This run uses the IHP SG13G2 PDK with a modified .lib file. The gates' delay, capacitance and power values were changed, so the results differ from those of the original IHP SG13G2. The other PDK files (.lef, .gds, wire RC) are unchanged.

<file path="config.mk">
export PLATFORM = ihp-sg13g2
export DESIGN_NAME = ex_mem_skid
export DESIGN_NICKNAME = d
export VERILOG_FILES = /design/src/rtl/ex_mem_skid_pkg.sv /design/src/rtl/ex_mem_skid_pipe_payload_reg.sv /design/src/rtl/ex_mem_skid.sv
export SDC_FILE = /design/constraint.sdc
export NUM_CORES = 1
export LEC_CHECK = 0
export ABC_AREA = 1
export BUFFER_PORTS_ARGS = -buffer_cell sg13g2_buf_2
export CAP_MARGIN = 20
export CORE_MARGIN = 22
export CORE_UTILIZATION = 30
export DETAILED_ROUTE_END_ITERATION = 6
export LIB_FILES = /design/modified/sg13g2_stdcell_typ_1p20V_25C.lib
export PLACE_DENSITY_LB_ADDON = 0.3
export SYNTH_ARGS = -nofsm -noshare
export SYNTH_HDL_FRONTEND = slang
export SYNTH_SLANG_ARGS = --single-unit
export TNS_END_PERCENT = 5
</file>
<file path="constraint.sdc">
create_clock -name clk -period 1.2 [get_ports clk]
set_input_delay 0.06 -clock clk [delete_from_list [all_inputs] [get_ports clk]]
set_output_delay 0.06 -clock clk [all_outputs]
set_load 0.02 [all_outputs]
</file>
<file path="src/rtl/ex_mem_skid_pkg.sv">
// Shared constants, state encoding and payload layout for the EX->MEM skid stage.
package ex_mem_skid_pkg;

  localparam logic        WriteEnable  = 1'b1;
  localparam logic        WriteDisable = 1'b0;
  localparam int unsigned NOPRegAddr   = 0;

  typedef enum logic [1:0] {
    StEmpty = 2'd0,
    StOne   = 2'd1,
    StFull  = 2'd2
  } state_e;

  // Packed payload, MSB first: {wReg, wHiLo, wAddr, wData, hiData, loData}
  function automatic int unsigned payload_w(int unsigned addr_w, int unsigned data_w);
    return 2 + addr_w + 3 * data_w;
  endfunction

  function automatic int unsigned lo_lsb(int unsigned data_w);
    return 0 * data_w;
  endfunction

  function automatic int unsigned hi_lsb(int unsigned data_w);
    return data_w;
  endfunction

  function automatic int unsigned wdata_lsb(int unsigned data_w);
    return 2 * data_w;
  endfunction

  function automatic int unsigned waddr_lsb(int unsigned data_w);
    return 3 * data_w;
  endfunction

  function automatic int unsigned whilo_bit(int unsigned addr_w, int unsigned data_w);
    return 3 * data_w + addr_w;
  endfunction

  function automatic int unsigned wreg_bit(int unsigned addr_w, int unsigned data_w);
    return 3 * data_w + addr_w + 1;
  endfunction

endpackage

</file>
<file path="src/rtl/ex_mem_skid_pipe_payload_reg.sv">
// Width-generic load-enabled register with synchronous active-low clear.
module pipe_payload_reg #(
  parameter int unsigned DATA_W = 32
) (
  input  logic              clk,
  input  logic              rst_n,
  input  logic              i_load,
  input  logic [DATA_W-1:0] i_d,
  output logic [DATA_W-1:0] o_q
);

  logic [DATA_W-1:0] r_q;

  // Clear on reset, otherwise capture when loaded.
  always_ff @(posedge clk) begin
    if (!rst_n) begin
      r_q <= '0;
    end else if (i_load) begin
      r_q <= i_d;
    end
  end

  assign o_q = r_q;

endmodule

</file>
<file path="src/rtl/ex_mem_skid.sv">
// EX->MEM pipeline stage with valid/ready handshake, optional 2-entry skid buffer,
// synchronous flush and a forwarding tap of the head entry.
module ex_mem_skid
  import ex_mem_skid_pkg::*;
#(
  parameter int unsigned DATA_W = 32,
  parameter int unsigned ADDR_W = 5,
  parameter int unsigned SKID   = 1
) (
  input  logic              clk,
  input  logic              rst_n,
  input  logic              flush,
  input  logic              ex_valid,
  output logic              ex_ready,
  input  logic              ex_wReg,
  input  logic [ADDR_W-1:0] ex_wAddr,
  input  logic [DATA_W-1:0] ex_wData,
  input  logic              ex_wHiLo,
  input  logic [DATA_W-1:0] ex_hiData,
  input  logic [DATA_W-1:0] ex_loData,
  output logic              mem_valid,
  input  logic              mem_ready,
  output logic              mem_wReg,
  output logic [ADDR_W-1:0] mem_wAddr,
  output logic [DATA_W-1:0] mem_wData,
  output logic              mem_wHiLo,
  output logic [DATA_W-1:0] mem_hiData,
  output logic [DATA_W-1:0] mem_loData,
  output logic              fwd_hit_en,
  output logic [1:0]        occ
);

  localparam int unsigned PW = payload_w(ADDR_W, DATA_W);

  state_e          r_state;
  state_e          w_state_next;
  logic            w_acc;
  logic            w_pop;
  logic            w_load_main;
  logic            w_load_skid;
  logic            w_main_from_skid;
  logic            w_wreg_in;
  logic [PW-1:0]   w_in_payload;
  logic [PW-1:0]   w_main_d;
  logic [PW-1:0]   w_main_q;
  logic [PW-1:0]   w_skid_q;

  assign w_acc = ex_valid & ex_ready;
  assign w_pop = mem_valid & mem_ready;

  // r0 is never a real write target, so drop its enable at capture time.
  assign w_wreg_in = (ex_wReg == WriteEnable && ex_wAddr != ADDR_W'(NOPRegAddr)) ?
                     WriteEnable : WriteDisable;
  assign w_in_payload = {w_wreg_in, ex_wHiLo, ex_wAddr, ex_wData, ex_hiData, ex_loData};
  assign w_main_d     = w_main_from_skid ? w_skid_q : w_in_payload;

  // Ready: registered-only with skid; combinational pass-through without.
  always_comb begin
    if (SKID != 0) begin
      ex_ready = rst_n & (r_state != StFull);
    end else begin
      ex_ready = rst_n & ((r_state == StEmpty) | mem_ready);
    end
  end

  // Next state and register load selects; flush wins over any same-cycle accept.
  always_comb begin
    w_state_next     = r_state;
    w_load_main      = 1'b0;
    w_load_skid      = 1'b0;
    w_main_from_skid = 1'b0;
    case (r_state)
      StEmpty: begin
        if (w_acc) begin
          w_state_next = StOne;
          w_load_main  = 1'b1;
        end
      end
      StOne: begin
        if (w_acc && w_pop) begin
          w_load_main = 1'b1;
        end else if (w_acc && SKID != 0) begin
          w_state_next = StFull;
          w_load_skid  = 1'b1;
        end else if (w_pop) begin
          w_state_next = StEmpty;
        end
      end
      StFull: begin
        if (w_pop) begin
          w_state_next     = StOne;
          w_load_main      = 1'b1;
          w_main_from_skid = 1'b1;
        end
      end
      default: w_state_next = StEmpty;
    endcase
    if (flush) begin
      w_state_next = StEmpty;
      w_load_main  = 1'b0;
      w_load_skid  = 1'b0;
    end
  end

  // State register; reset dominates flush and transfers.
  always_ff @(posedge clk) begin
    if (!rst_n) begin
      r_state <= StEmpty;
    end else begin
      r_state <= w_state_next;
    end
  end

  pipe_payload_reg #(
    .DATA_W(PW)
  ) u_main_reg (
    .clk   (clk),
    .rst_n (rst_n),
    .i_load(w_load_main),
    .i_d   (w_main_d),
    .o_q   (w_main_q)
  );

  if (SKID != 0) begin : g_skid
    pipe_payload_reg #(
      .DATA_W(PW)
    ) u_skid_reg (
      .clk   (clk),
      .rst_n (rst_n),
      .i_load(w_load_skid),
      .i_d   (w_in_payload),
      .o_q   (w_skid_q)
    );
  end else begin : g_no_skid
    logic w_unused_skid;
    assign w_unused_skid = w_load_skid;
    assign w_skid_q      = '0;
  end

  assign mem_valid  = (r_state != StEmpty);
  assign mem_wReg   = w_main_q[wreg_bit(ADDR_W, DATA_W)] & mem_valid;
  assign mem_wHiLo  = w_main_q[whilo_bit(ADDR_W, DATA_W)] & mem_valid;
  assign mem_wAddr  = w_main_q[waddr_lsb(DATA_W) +: ADDR_W];
  assign mem_wData  = w_main_q[wdata_lsb(DATA_W) +: DATA_W];
  assign mem_hiData = w_main_q[hi_lsb(DATA_W) +: DATA_W];
  assign mem_loData = w_main_q[lo_lsb(DATA_W) +: DATA_W];
  assign fwd_hit_en = mem_wReg;

  // Occupancy count from state.
  always_comb begin
    occ = 2'd0;
    case (r_state)
      StOne:   occ = 2'd1;
      StFull:  occ = 2'd2;
      default: occ = 2'd0;
    endcase
  end

endmodule

</file>
<file path="ihp-sg13g2_excerpts/config.mk">
# Excerpt of ihp-sg13g2/config.mk
# A value set with ?= is a default, which the design's own settings replace.
export DONT_USE_CELLS += \
sg13g2_lgcp_1 \
sg13g2_sighold \
sg13g2_slgcp_1 \
sg13g2_dfrbp_2
export MIN_ROUTING_LAYER    ?= Metal2
export MAX_ROUTING_LAYER    ?= Metal5
</file>
<file path="ihp-sg13g2_excerpts/tech.lef">
# Excerpt of ihp-sg13g2/lef/sg13g2_tech.lef
LAYER Metal2
  TYPE ROUTING ;
  DIRECTION VERTICAL ;
  PITCH 0.48 ;
  WIDTH 0.20 ;
END Metal2
LAYER Metal3
  TYPE ROUTING ;
  DIRECTION HORIZONTAL ;
  PITCH 0.42 ;
  WIDTH 0.20 ;
END Metal3
LAYER Metal4
  TYPE ROUTING ;
  DIRECTION VERTICAL ;
  PITCH 0.48 ;
  WIDTH 0.20 ;
END Metal4
LAYER Metal5
  TYPE ROUTING ;
  DIRECTION HORIZONTAL ;
  PITCH 0.42 ;
  WIDTH 0.20 ;
END Metal5
# Excerpt of ihp-sg13g2/lef/sg13g2_stdcell.lef
SITE CoreSite
  CLASS CORE ;
  SIZE 0.48 BY 3.78 ;
END CoreSite
</file>
<file path="ihp-sg13g2_excerpts/setRC.tcl">
# Excerpt of ihp-sg13g2/setRC.tcl
# Resistance in kohm and capacitance in pF, per um of wire. Final timing uses extracted values instead.
set_layer_rc -layer Metal2 -resistance 2.53519E-03 -capacitance 1.69121E-04
set_layer_rc -layer Metal3 -resistance 1.54329E-03 -capacitance 1.82832E-04
set_layer_rc -layer Metal4 -resistance 6.31424E-04 -capacitance 1.66454E-04
set_layer_rc -layer Metal5 -resistance 6.84051E-04 -capacitance 8.57431E-05
set_wire_rc -signal -resistance 2.07259E-03 -capacitance 1.73072E-04
set_wire_rc -clock -resistance 2.48603E-03 -capacitance 1.44812E-04
</file>
<file path="ihp-sg13g2_excerpts/modified/cells.lib">
/* Modified .lib (not the original IHP SG13G2 values) */
/* An excerpt, not the whole library; the values are the modified ones that the flow read. It holds,
   for a selection of cell families, the type with the most total area after synthesis of run 1.
   Some cells of the worst setup path after synthesis of run 1 are included. Some of that path's
   arcs have their delay table, with only the index points near the path's slews and loads. The
   other tables are samples, cut to their first index points. Other cells, attributes and tables are
   omitted. */
/* /design/modified/sg13g2_stdcell_typ_1p20V_25C.lib (modified) */
library (sg13g2_stdcell_typ_1p20V_25C) {
  delay_model : table_lookup;
  capacitive_load_unit (1,pf);
  leakage_power_unit : "1pW";
  time_unit : "1ns";
  voltage_unit : "1V";
  input_threshold_pct_fall : 50;
  input_threshold_pct_rise : 50;
  nom_voltage : 1.2;
  output_threshold_pct_fall : 50;
  output_threshold_pct_rise : 50;
  slew_lower_threshold_pct_fall : 20;
  slew_lower_threshold_pct_rise : 20;
  slew_upper_threshold_pct_fall : 80;
  slew_upper_threshold_pct_rise : 80;
  power_lut_template (POWER_7x7ds1) {
    variable_1 : input_transition_time;
    variable_2 : total_output_net_capacitance;
  }
  lu_table_template (TIMING_DELAY_7x7ds1) {
    variable_1 : input_net_transition;
    variable_2 : total_output_net_capacitance;
  }
  power_lut_template (passive_POWER_7x1ds1) {
    variable_1 : input_transition_time;
  }
  cell (sg13g2_a21oi_1) {
    area : 9.072;
    cell_leakage_power : 163.702;
    pin (Y) {
      direction : "output";
      function : "!((A1*A2)+B1)";
      timing () {
        related_pin : "A1";
        timing_sense : negative_unate;
        timing_type : combinational;
        cell_rise (TIMING_DELAY_7x7ds1) {
          index_1 ("0.0186, 0.0966");
          index_2 ("0.001, 0.0234, 0.039");
          values ( \
            "0.0670816, 0.255545, 0.384292", \
            "0.103886, 0.301962, 0.431315" \
          );
        }
      }
    }
    pin (A1) {
      direction : "input";
      capacitance : 0.0020796;
    }
    pin (A2) {
      direction : "input";
      capacitance : 0.00210415;
    }
    pin (B1) {
      direction : "input";
      capacitance : 0.00198602;
    }
  }
  cell (sg13g2_buf_1) {
    area : 7.2576;
    cell_leakage_power : 118.039;
    pin (X) {
      direction : "output";
      function : "A";
      internal_power () {
        related_pin : "A";
        rise_power (POWER_7x7ds1) {
          index_1 ("0.0186, 0.0966");
          index_2 ("0.001, 0.0234");
          values ( \
            "0.00474297, 0.00508327", \
            "0.00451773, 0.00479666" \
          );
        }
      }
    }
    pin (A) {
      direction : "input";
      capacitance : 0.00210495;
    }
  }
  cell (sg13g2_buf_8) {
    area : 23.5872;
    pin (X) {
      direction : "output";
      function : "A";
      timing () {
        related_pin : "A";
        timing_sense : positive_unate;
        timing_type : combinational;
        cell_rise (TIMING_DELAY_7x7ds1) {
          index_1 ("0.0186, 0.0966");
          index_2 ("0.001, 0.1872");
          values ( \
            "0.0558704, 0.128711", \
            "0.0936785, 0.167695" \
          );
        }
      }
    }
    pin (A) {
      direction : "input";
      capacitance : 0.00796618;
    }
  }
  cell (sg13g2_dfrbpq_1) {
    area : 48.9888;
    cell_leakage_power : 408.413;
    pin (Q) {
      direction : "output";
      function : "IQ";
      timing () {
        related_pin : "CLK";
        timing_sense : non_unate;
        timing_type : rising_edge;
        cell_rise (TIMING_DELAY_7x7ds1) {
          index_1 ("0.0186, 0.0966, 0.174");
          index_2 ("0.001, 0.0234");
          values ( \
            "0.193827, 0.274729", \
            "0.240415, 0.32203", \
            "0.272244, 0.35371" \
          );
        }
      }
    }
    pin (CLK) {
      direction : "input";
      capacitance : 0.00218805;
      internal_power () {
        rise_power (passive_POWER_7x1ds1) {
          index_1 ("0.0186, 0.0966, 0.174");
          values ( \
            "0.0133666, 0.0128992, 0.0129311" \
          );
        }
      }
    }
    pin (D) {
      direction : "input";
      capacitance : 0.0011215;
    }
    pin (RESET_B) {
      direction : "input";
      capacitance : 0.00401846;
    }
    ff (IQ,IQN) {
      clear : "RESET_B'";
      clocked_on : "CLK";
      next_state : "D";
    }
  }
  cell (sg13g2_inv_1) {
    area : 5.4432;
    cell_leakage_power : 58.593;
    pin (Y) {
      direction : "output";
      function : "!(A)";
    }
    pin (A) {
      direction : "input";
      capacitance : 0.00212191;
    }
  }
  cell (sg13g2_inv_2) {
    area : 7.2576;
    pin (Y) {
      direction : "output";
      function : "!(A)";
      timing () {
        related_pin : "A";
        timing_sense : negative_unate;
        timing_type : combinational;
        cell_fall (TIMING_DELAY_7x7ds1) {
          index_1 ("0.0966, 0.174");
          index_2 ("0.001, 0.0468, 0.078");
          values ( \
            "0.0540646, 0.185253, 0.244963", \
            "0.0678803, 0.23888, 0.309067" \
          );
        }
      }
    }
    pin (A) {
      direction : "input";
      capacitance : 0.00419941;
    }
  }
  cell (sg13g2_nand2_1) {
    area : 7.2576;
    cell_leakage_power : 66.6214;
    pin (Y) {
      direction : "output";
      function : "!(A*B)";
      timing () {
        related_pin : "A";
        timing_sense : negative_unate;
        timing_type : combinational;
        cell_rise (TIMING_DELAY_7x7ds1) {
          index_1 ("0.0186, 0.0966");
          index_2 ("0.001, 0.0234");
          values ( \
            "0.0379391, 0.145057", \
            "0.0729884, 0.216287" \
          );
        }
      }
    }
    pin (A) {
      direction : "input";
      capacitance : 0.00210673;
    }
    pin (B) {
      direction : "input";
      capacitance : 0.00217403;
    }
  }
  cell (sg13g2_nor2_1) {
    area : 7.2576;
    cell_leakage_power : 91.2159;
    pin (Y) {
      direction : "output";
      function : "!(A+B)";
      internal_power () {
        related_pin : "B";
        rise_power (POWER_7x7ds1) {
          index_1 ("0.0186, 0.0966, 0.174");
          index_2 ("0.001, 0.0234, 0.039");
          values ( \
            "0.00180351, 0.00214083, 0.00214286", \
            "0.00173615, 0.00193633, 0.001965", \
            "0.00186057, 0.00191847, 0.00193384" \
          );
        }
      }
    }
    pin (A) {
      direction : "input";
      capacitance : 0.00273661;
    }
    pin (B) {
      direction : "input";
      capacitance : 0.00262715;
    }
  }
  cell (sg13g2_nor2_2) {
    area : 10.8864;
    pin (Y) {
      direction : "output";
      function : "!(A+B)";
      timing () {
        related_pin : "B";
        timing_sense : negative_unate;
        timing_type : combinational;
        cell_rise (TIMING_DELAY_7x7ds1) {
          index_1 ("0.0186, 0.0966");
          index_2 ("0.001, 0.0234, 0.039");
          values ( \
            "0.0291972, 0.0933582, 0.136276", \
            "0.0484898, 0.125247, 0.169129" \
          );
        }
      }
    }
    pin (A) {
      direction : "input";
      capacitance : 0.00522299;
    }
    pin (B) {
      direction : "input";
      capacitance : 0.00504389;
    }
  }
  cell (sg13g2_nor4_2) {
    area : 21.7728;
    pin (Y) {
      direction : "output";
      function : "!(A+B+C+D)";
      timing () {
        related_pin : "B";
        timing_sense : negative_unate;
        timing_type : combinational;
        cell_rise (TIMING_DELAY_7x7ds1) {
          index_1 ("0.0186, 0.0966");
          index_2 ("0.001, 0.0468");
          values ( \
            "0.100018, 0.358336", \
            "0.123866, 0.383434" \
          );
        }
      }
    }
    pin (A) {
      direction : "input";
      capacitance : 0.00518299;
    }
    pin (B) {
      direction : "input";
      capacitance : 0.00514544;
    }
    pin (C) {
      direction : "input";
      capacitance : 0.00510485;
    }
    pin (D) {
      direction : "input";
      capacitance : 0.00498057;
    }
  }
  cell (sg13g2_tiehi) {
    area : 7.2576;
    cell_leakage_power : 95.8091;
    pin (L_HI) {
      direction : "output";
      function : "1";
    }
  }
}
</file>
(results with the modified .lib)
Word-level counts from Yosys, hierarchy flattened. Index checks and enable logic that the tools add are counted. Widths: inputs -> output; s select.

Equal/unequal tests: 7. Muxes and demuxes: 18. Bitwise logic cells: 6. Reductions and logical operators: 7.

Operators with widths (count): $mux 103 (1); $mux 2 (5); $mux 1 (9); $ne 2x2->1 const B (4); $pmux 2 s3 (1); $and 1x1->1 (5); $reduce_bool 5->1 (1); $pmux 2 s2 (1); $reduce_and 4->1 (1); $ne 3x3->1 const B (1); $pmux 1 s3 (1); $eq 2x1->1 const B (1); $eq 2x2->1 const B (1); $logic_and 1x1->1 (2); $logic_not 2->1 (1); $reduce_bool 2->1 (1); $reduce_or 2->1 (1); $not 1->1 (1).

Register bits: 208. Input bits: 108. Word-level logic and storage cells: 41.

Depth between registers and ports, before layout. Gate-level depths: netlist of run 1.

Depth in word-level cells: 7. Mapped depth: 14. Gate-level depth less buffers: 9.

By module. From an unflattened synthesis of run 1, not the netlist that was laid out.

Cells, all modules: 1053. Area, all modules: 20905.5 um^2.

By module, submodules not included: pipe_payload_reg (instances 2, cells each 449, area each 9106.5 um^2); ex_mem_skid (instances 1, cells each 155, area each 2692.6 um^2).

Worst setup path before layout of run 1. No wires, ideal clock.

Kind: register -> register. Start point: register r_state[0]. End point: register u_main_reg.r_q[33] (netlist: u_main_reg.o_q[33]). Library setup time: 0.156 ns. Arrival time: 1.072 ns. Required time: 1.044 ns. Path slack: -0.028 ns. Stages on the path, launching flop included: 13. Path buffers: 4. Period minus slack after synthesis: 1.228 ns. Path through: dfrbpq_1 -> inv_2 -> nor4_2 -> inv_2 -> nor2_2 -> nor2_2 -> buf_4 -> nor2_2 -> buf_8 -> buf_16 -> buf_16 -> nor2_2 -> nor3_2.

Longest elaborated chain between the ends: 7. Elaborated cells between the ends (all ways): 16.

Ends and longest elaborated chain: start: declaration (line ex_mem_skid.sv:35) `state_e r_state;`; start signal: assignment (line ex_mem_skid.sv:108) `r_state <= StEmpty;`; start signal: assignment (line ex_mem_skid.sv:110) `r_state <= w_state_next;`; $ne 2x2->1 (line ex_mem_skid.sv:60) `ex_ready = rst_n & (r_state != StFull);`; $and 1x1->1 (line ex_mem_skid.sv:60); $and 1x1->1 (line ex_mem_skid.sv:48) `assign w_acc = ex_valid & ex_ready;`; $logic_and 1x1->1 (line ex_mem_skid.sv:80) `if (w_acc && w_pop) begin`; $mux 1 (line ex_mem_skid.sv:80); $pmux 1 s3 (line ex_mem_skid.sv:72) `case (r_state)`; $mux 1 (line ex_mem_skid.sv:98) `if (flush) begin`; end signal: assignment (line ex_mem_skid_pipe_payload_reg.sv:19) `r_q <= i_d;`; end: declaration (line ex_mem_skid_pipe_payload_reg.sv:12) `logic [DATA_W-1:0] r_q;`.

Several ways; a longest one is shown, not always the timed one. A chain may end at the register's enable or synchronous reset.

Final worst setup path of run 1.
Start point: register r_state[1]. End point: register u_main_reg.r_q[72] (netlist: u_main_reg.o_q[72]).

Same word-level chain as after synthesis.

The excerpt's cells in the synthesized netlist of run 1.
Instances and area: dfrbpq_1 (count 208, total area 10189.7 um^2); nor2_1 (count 352, total area 2554.7 um^2); buf_1 (count 143, total area 1037.8 um^2); nor2_2 (count 74, total area 805.6 um^2); inv_1 (count 107, total area 582.4 um^2); buf_8 (count 17, total area 401.0 um^2); inv_2 (count 6, total area 43.5 um^2); nand2_1 (count 3, total area 21.8 um^2); nor4_2 (count 1, total area 21.8 um^2); a21oi_1 (count 1, total area 9.1 um^2); tiehi (count 1, total area 7.3 um^2); other types (8) (count 574, total area 6163.5 um^2); all cells (count 1487, total area 21838.1 um^2).

Worst setup path after synthesis of run 1, arc by arc. No wires, ideal clock.

Kind: register -> register. Launch clock arrival: 0.0000 ns.

Arc by arc: dfrbpq_1 (pins CLK to Q, edges rise to rise, input transition 0.0000 ns, fanout 5, load 0.0175 pF, arc delay 0.2421 ns); inv_2 (pins A to Y, edges rise to fall, input transition 0.0997 ns, fanout 2, load 0.0077 pF, arc delay 0.0741 ns); nor4_2 (pins B to Y, edges fall to rise, input transition 0.0503 ns, fanout 2, load 0.0070 pF, arc delay 0.1434 ns); inv_2 (pins A to Y, edges rise to fall, input transition 0.1152 ns, fanout 2, load 0.0098 pF, arc delay 0.0843 ns); nor2_2 (pins B to Y, edges fall to rise, input transition 0.0587 ns, fanout 1, load 0.0052 pF, arc delay 0.0523 ns); nor2_2 (pins B to Y, edges rise to fall, input transition 0.0439 ns, fanout 1, load 0.0033 pF, arc delay 0.0276 ns); buf_4 (pins A to X, edges fall to fall, input transition 0.0176 ns, fanout 5, load 0.0144 pF, arc delay 0.0713 ns); nor2_2 (pins B to Y, edges fall to rise, input transition 0.0262 ns, fanout 1, load 0.0081 pF, arc delay 0.0518 ns); buf_8 (pins A to X, edges rise to rise, input transition 0.0530 ns, fanout 4, load 0.0404 pF, arc delay 0.0881 ns); buf_16 (pins A to X, edges rise to rise, input transition 0.0348 ns, fanout 10, load 0.1209 pF, arc delay 0.0876 ns); buf_16 (pins A to X, edges rise to rise, input transition 0.0442 ns, fanout 10, load 0.0518 pF, arc delay 0.0784 ns); nor2_2 (pins B to Y, edges rise to fall, input transition 0.0279 ns, fanout 1, load 0.0049 pF, arc delay 0.0256 ns); nor3_2 (pins C to Y, edges fall to rise, input transition 0.0236 ns, fanout 1, load 0.0011 pF, arc delay 0.0454 ns).

Arrival time: 1.0722 ns. Required time: 1.0439 ns. Path slack: -0.0284 ns.

(results with the modified .lib)
==> impl_metrics.env, run 1 <==
export IMPL_die_y_um=314
export IMPL_drv_cap=0
export IMPL_cp_cell_sequence="buf_2 > nor4_2 > buf_1 > inv_2 > buf_1 > nor2_2 > nor2_2 > nor2_2 > buf_2 > buf_16 > buf_16 > nor2_2 > nor3_2"
export IMPL_utilization_pct=41.8
export IMPL_grt_max_degree=9
export IMPL_synth_seq_cells=208
export IMPL_via_per_inst=4.95
export IMPL_fmax_mhz=718
export IMPL_reg2reg_slack_ps=-190
export IMPL_drt_initial_drc_count=365
export IMPL_route_metal4_wl_um=545
export IMPL_vias=10200
export IMPL_cts_max_path_buffers=3
export IMPL_clock_latency_ps=310
export IMPL_finalSetupViolCount=207
export IMPL_grt_pass1_vias=10800
export IMPL_layoutNonFillerInstCount=2058
export IMPL_taps=0
export IMPL_root_buffer="buf_8"
export IMPL_critPathSlowestCell="dfrbpq_2"
export IMPL_path_clk_slew_ps=30
export IMPL_worst_path_max_fanout=8
export IMPL_wl_per_cell_um=24.5
export IMPL_hold_path_class="in -> reg"
export IMPL_cts_inserted_buffers=31
export IMPL_ioPinCount=216
export IMPL_rows=71
export IMPL_critPathMostFrequentCell="nor2_2"
export IMPL_whs_ps=72.1
export IMPL_fin_ws_ps=-194
export IMPL_pwr_share_seq_pct=64.6
export IMPL_cts_sinks=208
export IMPL_portBuffers=215
export IMPL_diodes=0
export IMPL_route_final_wire_length_um=50500
export IMPL_p_total_mw=18.2
export IMPL_postPlaceCellArea_um2=25400
export IMPL_drv_fanout=0
export IMPL_status="complete, but fails checks"
export IMPL_ir_worst_vdd_uv=8510
export IMPL_initial_core_util_pct=30.2
export IMPL_timing_final_crit_share_pct=116
export IMPL_grt_usage_pct=6.65
export IMPL_p_int_mw=15.4
export IMPL_cts_htree_levels=2
export IMPL_power_frac_clock_pct=27.5
export IMPL_hold_violations=0
export IMPL_wl_metal2_um=28500
export IMPL_globalplace_congestion=0.528
export IMPL_crit_path_end_kind="flop"
export IMPL_drc_errors=0
export IMPL_arrival_ps=1540
export IMPL_seq_area_frac_synth_pct=46.7
export IMPL_nets=2166
export IMPL_dieArea_um2=98500
export IMPL_crit_type="reg -> reg"
export IMPL_grt_pass1_wl_um=76100
export IMPL_ys_warn_count=1
export IMPL_cp_required_ps=1350
export IMPL_sw_frac_of_total_pct=15.4
export IMPL_syn_area_um2=21800
export IMPL_metal3_wirelength_um=21500
export IMPL_grt_setup_unrepaired="true"
export IMPL_ant_nets=0
export IMPL_tightest_slew_ps=240
export IMPL_area_growth_pct=38.4
export IMPL_switchingPower_mw=2.81
export IMPL_clock_skew_final_ps=4.23
export IMPL_die_w_um=314
export IMPL_synth_distinct_cells=19
export IMPL_timing_final_crit_period_ps=1390
export IMPL_combPwrFrac_pct=7.9
export IMPL_drive_above_1_share_pct=32.7
export IMPL_syn_inst=1487
export IMPL_first_pass_iters=4
export IMPL_cts_tree="done"
export IMPL_detailed_place_hpwl_um=38400
export IMPL_fill_cells=4485
export IMPL_antenna_found_initial=1
export IMPL_violations="negative setup slack"
export IMPL_leakagePower_nw=4400
export IMPL_slew_headroom_pct=90.4
export IMPL_syn_avg_cell_area_um2=14.7
export IMPL_final_design_area_no_fill_um2=30200
export IMPL_startpoint_type="flop"
export IMPL_overflow=0
export IMPL_place_ws_ps=-242
export IMPL_dp_cells=1898
export IMPL_powerDensity_nw_per_um2=602
export IMPL_final_setup_tns_ps=-30160
export IMPL_core_area_um2=72300
export IMPL_drv_slew=0
export IMPL_cpPeakStageDelay_ps=230
worst max-delay path: cells and delay by family (launching register included):
family                 cells  cell delay (ps)
DFF                        1              230
and+or+nand+nor            6              400
buffers and inverters      7              590
cells by family (layout without fill, tap and decap cells):
logic type      count (synthesis)  after routing  synth area share (%)
other cells                     1            208                0.0332
buf+inv                       323            687                  13.5
compound gates                  1              1                0.0415
simple gates                  954            954                  39.8
flops                         208            208                  46.7
final cells by class:
cell class | count | area [µm²] | share of cell area, %
sequential | 208 | 10200 | 33.7
inverter | 115 | 706 | 2.33
tie | 208 | 1510 | 4.99
timing repair buffer | 539 | 7100 | 23.5
clock buffer | 33 | 1390 | 4.59
multi-input combinational | 955 | 9340 | 30.9
routing by layer:
metal,part of all wire [%],vias to the layer above,global-route usage (%)
Metal1,-,5646,-
Metal2,56,4456,16.8
Metal3,43,83,10.5
Metal4,1.1,0,0
Metal5,0,-,0
power by group through the flow:
stage          combinational (mW)  clock (mW)  sequential, mW
2_1_floorplan               0.765           0            11.8
3_3_place_gp                 1.14           0            11.8
3_5_place_dp                 1.15           0            11.8
4_1_cts                      1.39        5.13            11.7
5_1_grt                      1.60        5.37            11.8
6_report                     1.44        5.00            11.7
final timing paths:
kind                              startpoint                                       to  cells after the start
max reg2reg          r_state[1]$_SDFFE_PP0P_          u_main_reg.o_q[72]$_SDFFE_PN0P_                     13
min                                  ex_wReg  g_skid.u_skid_reg.o_q[102]$_SDFFE_PN0P_                      5
min reg2reg  u_main_reg.o_q[10]$_SDFFE_PN0P_          u_main_reg.o_q[10]$_SDFFE_PN0P_                      2
max                  r_state[1]$_SDFFE_PP0P_          u_main_reg.o_q[72]$_SDFFE_PN0P_                     13
what timing repair did:
action	CTS	global route
gates resized for setup	92	140
hold endpoints to repair	104	0
setup buffers	25	4
hold buffers	104	0
endpoints found under the setup margin	206	208
pin swaps	4	6
registers in the layout (all words and copies together), names as in the netlist:
signal / count
u_main_reg.o_q: 103
r_state: 2
g_skid.u_skid_reg.o_q: 103
layout by cell type (no fill, tap or decap):
cell type | Yosys | final
inv_8 | 0 | 1
inv_2 | 6 | 12
nor2_2 | 74 | 144
buf_8 | 17 | 69
buf_4 | 25 | 18
buf_1 | 143 | 86
nor4_2 | 1 | 1
nor3_2 | 72 | 125
a21oi_1 | 1 | 1
nor4_1 | 2 | 2
inv_16 | 0 | 1
nor2_1 | 352 | 282
dlygate4sd3_1 | 0 | 104
tiehi | 1 | 208
nor2b_1 | 209 | 208
dfrbpq_1 | 208 | 206
buf_2 | 15 | 251
nor3_1 | 241 | 188
dfrbpq_2 | 0 | 2
inv_4 | 2 | 3
nand2_1 | 3 | 3
buf_16 | 8 | 44
inv_1 | 107 | 98
nor2b_2 | 0 | 1
Yosys cell counts:
cell type  instances  area share (%)
nand2_1            3            0.10
tiehi              1           0.033
buf_8             17             1.8
inv_4              2            0.10
nor3_2            72             5.4
nor3_1           241              10
nor4_1             2            0.10
nor2_1           352              12
nor2b_1          209             8.7
buf_4             25             1.7
inv_1            107             2.7
buf_1            143             4.8
nor4_2             1            0.10
buf_2             15            0.62
a21oi_1            1           0.042
dfrbpq_1         208              47
inv_2              6            0.20
nor2_2            74             3.7
buf_16             8             1.7
(Power assumes the default switching activity.)
==> run 2, diff against run 1 <==
Settings changed: BUFFER_PORTS_ARGS -buffer_cell sg13g2_buf_2 to -buffer_cell sg13g2_buf_4, CAP_MARGIN 20 to 40, SETUP_SLACK_MARGIN set to 0.02.
(results with the modified .lib)
==> run 2 against run 1 <==
Effect of this change:
- the flow still finishes with violations (negative setup slack)
- sequential share of layout area is 0.83 points lower
- register-to-register slack better by 70 ps
- final cell count is 0.68% lower
- die area stayed put
- largest cell class unchanged
- clock skew is 1.5 ps higher
- first-iteration DRC count is 6.3% lower
- sequential power hardly changed
- utilization is 1.1 points higher
- via count is 1.7% lower
==> impl_metrics.env, run 2 (synthesized netlist as in run 1, its figures left out) <==
export IMPL_final_cell_mix="nor2_1, buf_4, nor2b_1, tiehi, dfrbpq_1"
export IMPL_grt_max_degree=9
export IMPL_crit_type="reg -> reg"
export IMPL_cts_tree="done"
export IMPL_cpPeakStageDelay_ps=250
export IMPL_drv_slew=0
export IMPL_fin_ws_ps=-124
export IMPL_arrival_ps=1470
export IMPL_dp_cells=1899
export IMPL_hold_path_class="in -> reg"
export IMPL_diodes=0
export IMPL_globalplace_congestion=0.528
export IMPL_violations="negative setup slack"
export IMPL_dieArea_um2=98500
export IMPL_core_area_um2=72300
export IMPL_layoutNonFillerInstCount=2044
export IMPL_overflow=0
export IMPL_hold_violations=0
export IMPL_worst_path_max_fanout=8
export IMPL_taps=0
export IMPL_grt_pass1_wl_um=74900
export IMPL_timing_final_crit_share_pct=110
export IMPL_final_common_cell="nor2_1"
export IMPL_postPlaceCellArea_um2=26600
export IMPL_rows=71
export IMPL_status="complete, but fails checks"
export IMPL_fill_cells=4403
export IMPL_drv_cap=0
export IMPL_grt_setup_unrepaired="true"
export IMPL_metal3_wirelength_um=21200
export IMPL_tightest_slew_ps=228
export IMPL_startpoint_type="flop"
export IMPL_routed_top_layer="Metal5"
export IMPL_crit_path_end_kind="flop"
export IMPL_clock_skew_final_ps=5.77
export IMPL_cp_cell_sequence="inv_4 > nor3_2 > buf_8 > nor2_2 > inv_4 > nor2_2 > nor2_2 > buf_2 > buf_8 > buf_8 > nor2_1 > nor3_1"
export IMPL_area_growth_pct=41.9
export IMPL_drt_initial_drc_count=342
export IMPL_die_w_um=314
export IMPL_leakagePower_nw=4360
export IMPL_worstHoldStart="ex_wReg"
export IMPL_timing_final_crit_period_ps=1320
export IMPL_worstReg2RegStart="r_state[1]$_SDFFE_PP0P_"
export IMPL_ant_nets=0
export IMPL_nets=2152
export IMPL_final_design_area_no_fill_um2=31000
export IMPL_cts_max_path_buffers=3
export IMPL_portBuffers=215
export IMPL_finalSetupViolCount=203
export IMPL_via_per_inst=4.90
export IMPL_wl_metal2_um=27900
export IMPL_vias=10000
export IMPL_cp_required_ps=1350
export IMPL_drive_above_1_share_pct=31.6
export IMPL_grt_pass1_vias=10700
export IMPL_cts_sinks=208
export IMPL_fmax_mhz=755
export IMPL_root_buffer="buf_8"
export IMPL_ir_worst_vdd_uv=11600
export IMPL_detailed_place_hpwl_um=38800
export IMPL_crit_start="r_state[1]$_SDFFE_PP0P_"
export IMPL_route_metal4_wl_um=461
export IMPL_route_final_wire_length_um=49600
export IMPL_cts_htree_levels=2
export IMPL_path_clk_slew_ps=30
export IMPL_slew_headroom_pct=90.9
export IMPL_grt_usage_pct=6.52
export IMPL_drc_errors=0
export IMPL_critPathSlowestCell="dfrbpq_2"
export IMPL_antenna_found_initial=0
export IMPL_die_y_um=314
export IMPL_clock_latency_ps=310
export IMPL_first_pass_iters=6
export IMPL_powerDensity_nw_per_um2=589
export IMPL_initial_core_util_pct=30.2
export IMPL_cts_inserted_buffers=31
export IMPL_ioPinCount=216
export IMPL_wl_per_cell_um=24.3
export IMPL_drv_fanout=0
==> run 2: cell types whose count changed in the layout (fill, tap and decap cells not counted), moves of 2 or more <==
| cell | delta |
|---|---|
| buf_2 | -219 |
| buf_4 | +216 |
| nor2_1 | +11 |
| nor2_2 | -11 |
| inv_1 | +7 |
| inv_2 | -7 |
| buf_16 | -6 |
| buf_1 | -3 |
| buf_8 | -2 |
| nor3_1 | -2 |
| nor3_2 | +2 |
==> run 2: final cells by class <==
class                           instances  area [µm²]  area share (%)
Tie cell                              208        1510            4.87
Multi-Input combinational cell        955        9310            30.0
Inverter                              115         686            2.21
Sequential cell                       208       10200            32.9
Timing Repair Buffer                  525        7900            25.5
Clock buffer                           33        1390            4.48
==> run 2: power by group <==
part           switching [mW]  internal (mW)  total [mW]
Clock                    1.91           3.05        4.97
Sequential             0.0814           11.7        11.8
Combinational           0.775          0.756        1.53
==> run 2: metrics by stage <==
stage	util (%)	hold slack (ps)	setup TNS (ps)	worst slack, ps	power [mW]
2_1_floorplan	-	128	-185	-2.71	12.6
3_3_place_gp	36.8	229	-22570	-205	13.1
3_5_place_dp	36.8	232	-28780	-251	13.1
4_1_cts	41.6	34.9	-17160	-134	18.4
5_1_grt	42.9	47.2	-35160	-231	18.8
6_report	42.9	67.7	-11790	-124	18.3
==> run 2: final timing paths <==
check,to,slack [ps],cells after the start
max,u_main_reg.o_q[26]$_SDFFE_PN0P_,-120,12
min,g_skid.u_skid_reg.o_q[102]$_SDFFE_PN0P_,70,5
max reg2reg,u_main_reg.o_q[26]$_SDFFE_PN0P_,-120,12
min reg2reg,g_skid.u_skid_reg.o_q[87]$_SDFFE_PN0P_,340,2
==> run 2: repair_timing <==
item	CTS	global route
pin swaps	5	19
cloned	0	0
endpoints found under the hold margin	104	0
setup buffers	5	3
endpoints found under the setup margin	208	211
resized for setup	53	139
hold buffers	104	0
==> run 2: metal layers <==
metal	up-vias	global-route usage, %
Metal1	5621	-
Metal2	4319	16.3
Metal3	72	10.4
Metal4	2	0
Metal5	-	0
==> run 2: critical path: cells and delay by family (launching register included) <==
family	cells	cell delay, ps
flops	1	250
simple gates	6	400
buf+inv	6	500
==> run 3, diff against run 2 <==
Settings changed: ABC_AREA 1 to not set.
(results with the modified .lib)
==> run 3 against run 2 <==
Effect of this change:
- the run still ends with negative setup slack unresolved
- critical endpoint is now u_main_reg.o_q[0]$_SDFFE_PN0P_
- clock power is 1% lower
- synthesized area shrank 11%
- synthesized cell count shrank 20%
- utilization grew 2.8 points
- non-clock buffer count up 26
- highest routed layer is now Metal4
- setup slack got worse by 150 ps
==> impl_metrics.env, run 3 <==
export IMPL_status="complete, but fails checks"
export IMPL_violations="negative setup slack"
export IMPL_dp_cells=1611
export IMPL_drv_cap=0
export IMPL_first_pass_iters=5
export IMPL_drv_slew=0
export IMPL_core_area_um2=63200
export IMPL_leakagePower_nw=3680
export IMPL_clock_latency_ps=300
export IMPL_arrival_ps=1600
export IMPL_cp_required_ps=1330
export IMPL_nets=1862
export IMPL_worst_path_max_fanout=6
export IMPL_hold_violations=0
export IMPL_grt_pass1_wl_um=72200
export IMPL_dieArea_um2=88700
export IMPL_cp_cell_sequence="nand2b_2 > inv_4 > nand3b_1 > buf_4 > buf_8 > a221oi_1 > nor3_1"
export IMPL_cts_tree="done"
export IMPL_grt_pass1_vias=10200
export IMPL_drv_fanout=0
export IMPL_final_setup_tns_ps=-33070
export IMPL_antenna_found_initial=0
export IMPL_powerDensity_nw_per_um2=620
export IMPL_cts_sinks=208
export IMPL_finalSetupViolCount=210
export IMPL_area_growth_pct=49.5
export IMPL_metal3_wirelength_um=20900
export IMPL_fin_ws_ps=-275
export IMPL_vias=9545
export IMPL_synth_xor_area_share_pct=0
export IMPL_p_total_mw=17.9
export IMPL_die_w_um=298
export IMPL_route_metal4_wl_um=523
export IMPL_path_clk_slew_ps=30
export IMPL_ir_worst_vdd_uv=11500
export IMPL_seq_area_frac_synth_pct=52.7
export IMPL_cts_inserted_buffers=31
export IMPL_ys_warn_count=1
export IMPL_drc_errors=0
export IMPL_fmax_mhz=678
export IMPL_timing_final_crit_period_ps=1480
export IMPL_layoutNonFillerInstCount=1754
export IMPL_rows=66
export IMPL_whs_ps=28.6
export IMPL_final_common_cell="buf_4"
export IMPL_clock_skew_final_ps=11.8
export IMPL_wl_metal2_um=26500
export IMPL_yosys_area_top_type="dfrbpq_1"
export IMPL_syn_area_um2=19300
export IMPL_drt_initial_drc_count=376
export IMPL_timing_final_crit_share_pct=123
export IMPL_synthMuxAreaShare_pct=0.0939
export IMPL_grt_setup_unrepaired="true"
export IMPL_critPathSlowestCell="a221oi_1"
export IMPL_detailed_place_hpwl_um=37300
export IMPL_syn_inst=1186
export IMPL_hold_path_class="in -> reg"
export IMPL_syn_avg_cell_area_um2=16.3
export IMPL_tightest_slew_ps=396
export IMPL_portBuffers=215
export IMPL_root_buffer="buf_8"
export IMPL_synth_common_cells="dfrbpq_1, nor3_1, buf_1"
export IMPL_slew_headroom_pct=84.2
export IMPL_yosysTopAreaCellShare_pct=52.7
export IMPL_taps=0
export IMPL_globalplace_congestion=0.534
export IMPL_final_cell_mix="buf_4, tiehi, dfrbpq_1"
export IMPL_synth_seq_cells=208
export IMPL_critPathBufInv=3
export IMPL_critical_path_top_delay_family="simple AND/OR/NAND/NOR gates"
export IMPL_grt_max_degree=9
export IMPL_synth_compound_area_share_pct=12.8
export IMPL_via_per_inst=5.44
export IMPL_ys_top_cells_by_area="dfrbpq_1, nor3_1, a221oi_1"
export IMPL_drive_above_1_share_pct=26.5
export IMPL_initial_core_util_pct=30.6
export IMPL_die_y_um=298
export IMPL_grt_usage_pct=6.93
export IMPL_yosysMostFrequentCell="dfrbpq_1"
export IMPL_route_final_wire_length_um=47900
export IMPL_cts_max_path_buffers=3
export IMPL_synth_comb_area_leader="simple AND/OR/NAND/NOR gates"
export IMPL_cpPeakStageDelay_ps=370
export IMPL_diodes=0
export IMPL_overflow=0
export IMPL_wl_per_cell_um=27.3
export IMPL_synth_distinct_cells=25
export IMPL_crit_path_end_kind="flop"
export IMPL_ioPinCount=216
export IMPL_crit_type="reg -> reg"
export IMPL_synth_simple_area_share_pct=24.3
export IMPL_ant_nets=0
export IMPL_dominantRegCellSynth="dfrbpq_1"
export IMPL_startpoint_type="flop"
export IMPL_cts_htree_levels=2
==> run 3: changes by cell type in the layout (fill, tap and decap cells not counted), moves of 108 or more <==
cell	previous run	this run
nor3_2	127	2
nor2b_1	208	0
nor2_2	133	1
nor2_1	293	3
nand2b_1	0	108
==> run 3: cell type report <==
| type | instances | area (µm²) |
|---|---|---|
| Multi-Input combinational cell | 748 | 7490 |
| Clock buffer | 33 | 1390 |
| Timing Repair Buffer | 551 | 8290 |
| Fill cell | 3701 | 34300 |
| Tie cell | 208 | 1510 |
| Inverter | 6 | 38.1 |
| Sequential cell | 208 | 10200 |
==> run 3: worst reg2reg max path, stage delays in order (launching register included) <==
cell and delay [ps]:
dfrbpq_1 210, nand2b_2 200, inv_4 60, nand3b_1 140, buf_4 150, buf_8 100
a221oi_1 370, nor3_1 90
==> run 3: routing by layer <==
metal | global-route usage (%) | vias to the layer above | part of all wire [%]
Metal5 | 0 | - | 0
Metal4 | 0.0532 | 0 | 1.1
Metal2 | 17.0 | 4296 | 55
Metal1 | - | 5147 | -
Metal3 | 11.2 | 102 | 44
==> run 3: path summary, 6_finish.rpt <==
path / startpoint / end / slack (ps) / depth (start not counted)
hold reg to reg: g_skid.u_skid_reg.o_q[57]$_SDFFE_PN0P_ / g_skid.u_skid_reg.o_q[57]$_SDFFE_PN0P_ / 390 / 2
hold / removal: ex_wData[9] / g_skid.u_skid_reg.o_q[73]$_SDFFE_PN0P_ / 30 / 3
setup reg to reg: r_state[0]$_SDFFE_PP0P_ / u_main_reg.o_q[0]$_SDFFE_PN0P_ / -280 / 7
setup / recovery: r_state[0]$_SDFFE_PP0P_ / u_main_reg.o_q[0]$_SDFFE_PN0P_ / -280 / 7
==> run 3: cells by family after synthesis <==
logic type	Yosys count
buf+inv	229
mux	1
flops	208
other cells	1
compound gates	211
simple gates	536
==> run 3: what timing repair did <==
item                                    in CTS  in global routing
resized for setup                           46                 82
hold buffers                                99                  0
endpoints found under the setup margin     210                214
setup buffers                                6                  5
pin swaps                                  102                 52
hold endpoints to repair                    99                  0
==> run 3: power by group <==
part | switching [mW] | internal [mW]
logic | 0.600 | 0.690
clock network | 1.85 | 3.05
registers | 0.0733 | 11.7
==> run 3: through the flow <==
step,instance area (µm²),utilization (%),setup WS [ps]
6_report,28900,45.7,-275
5_1_grt,28900,45.7,-399
4_1_cts,28300,44.8,-259
3_5_place_dp,24900,39.3,-352
3_3_place_gp,24900,39.3,-250
2_1_floorplan,20800,-,-174
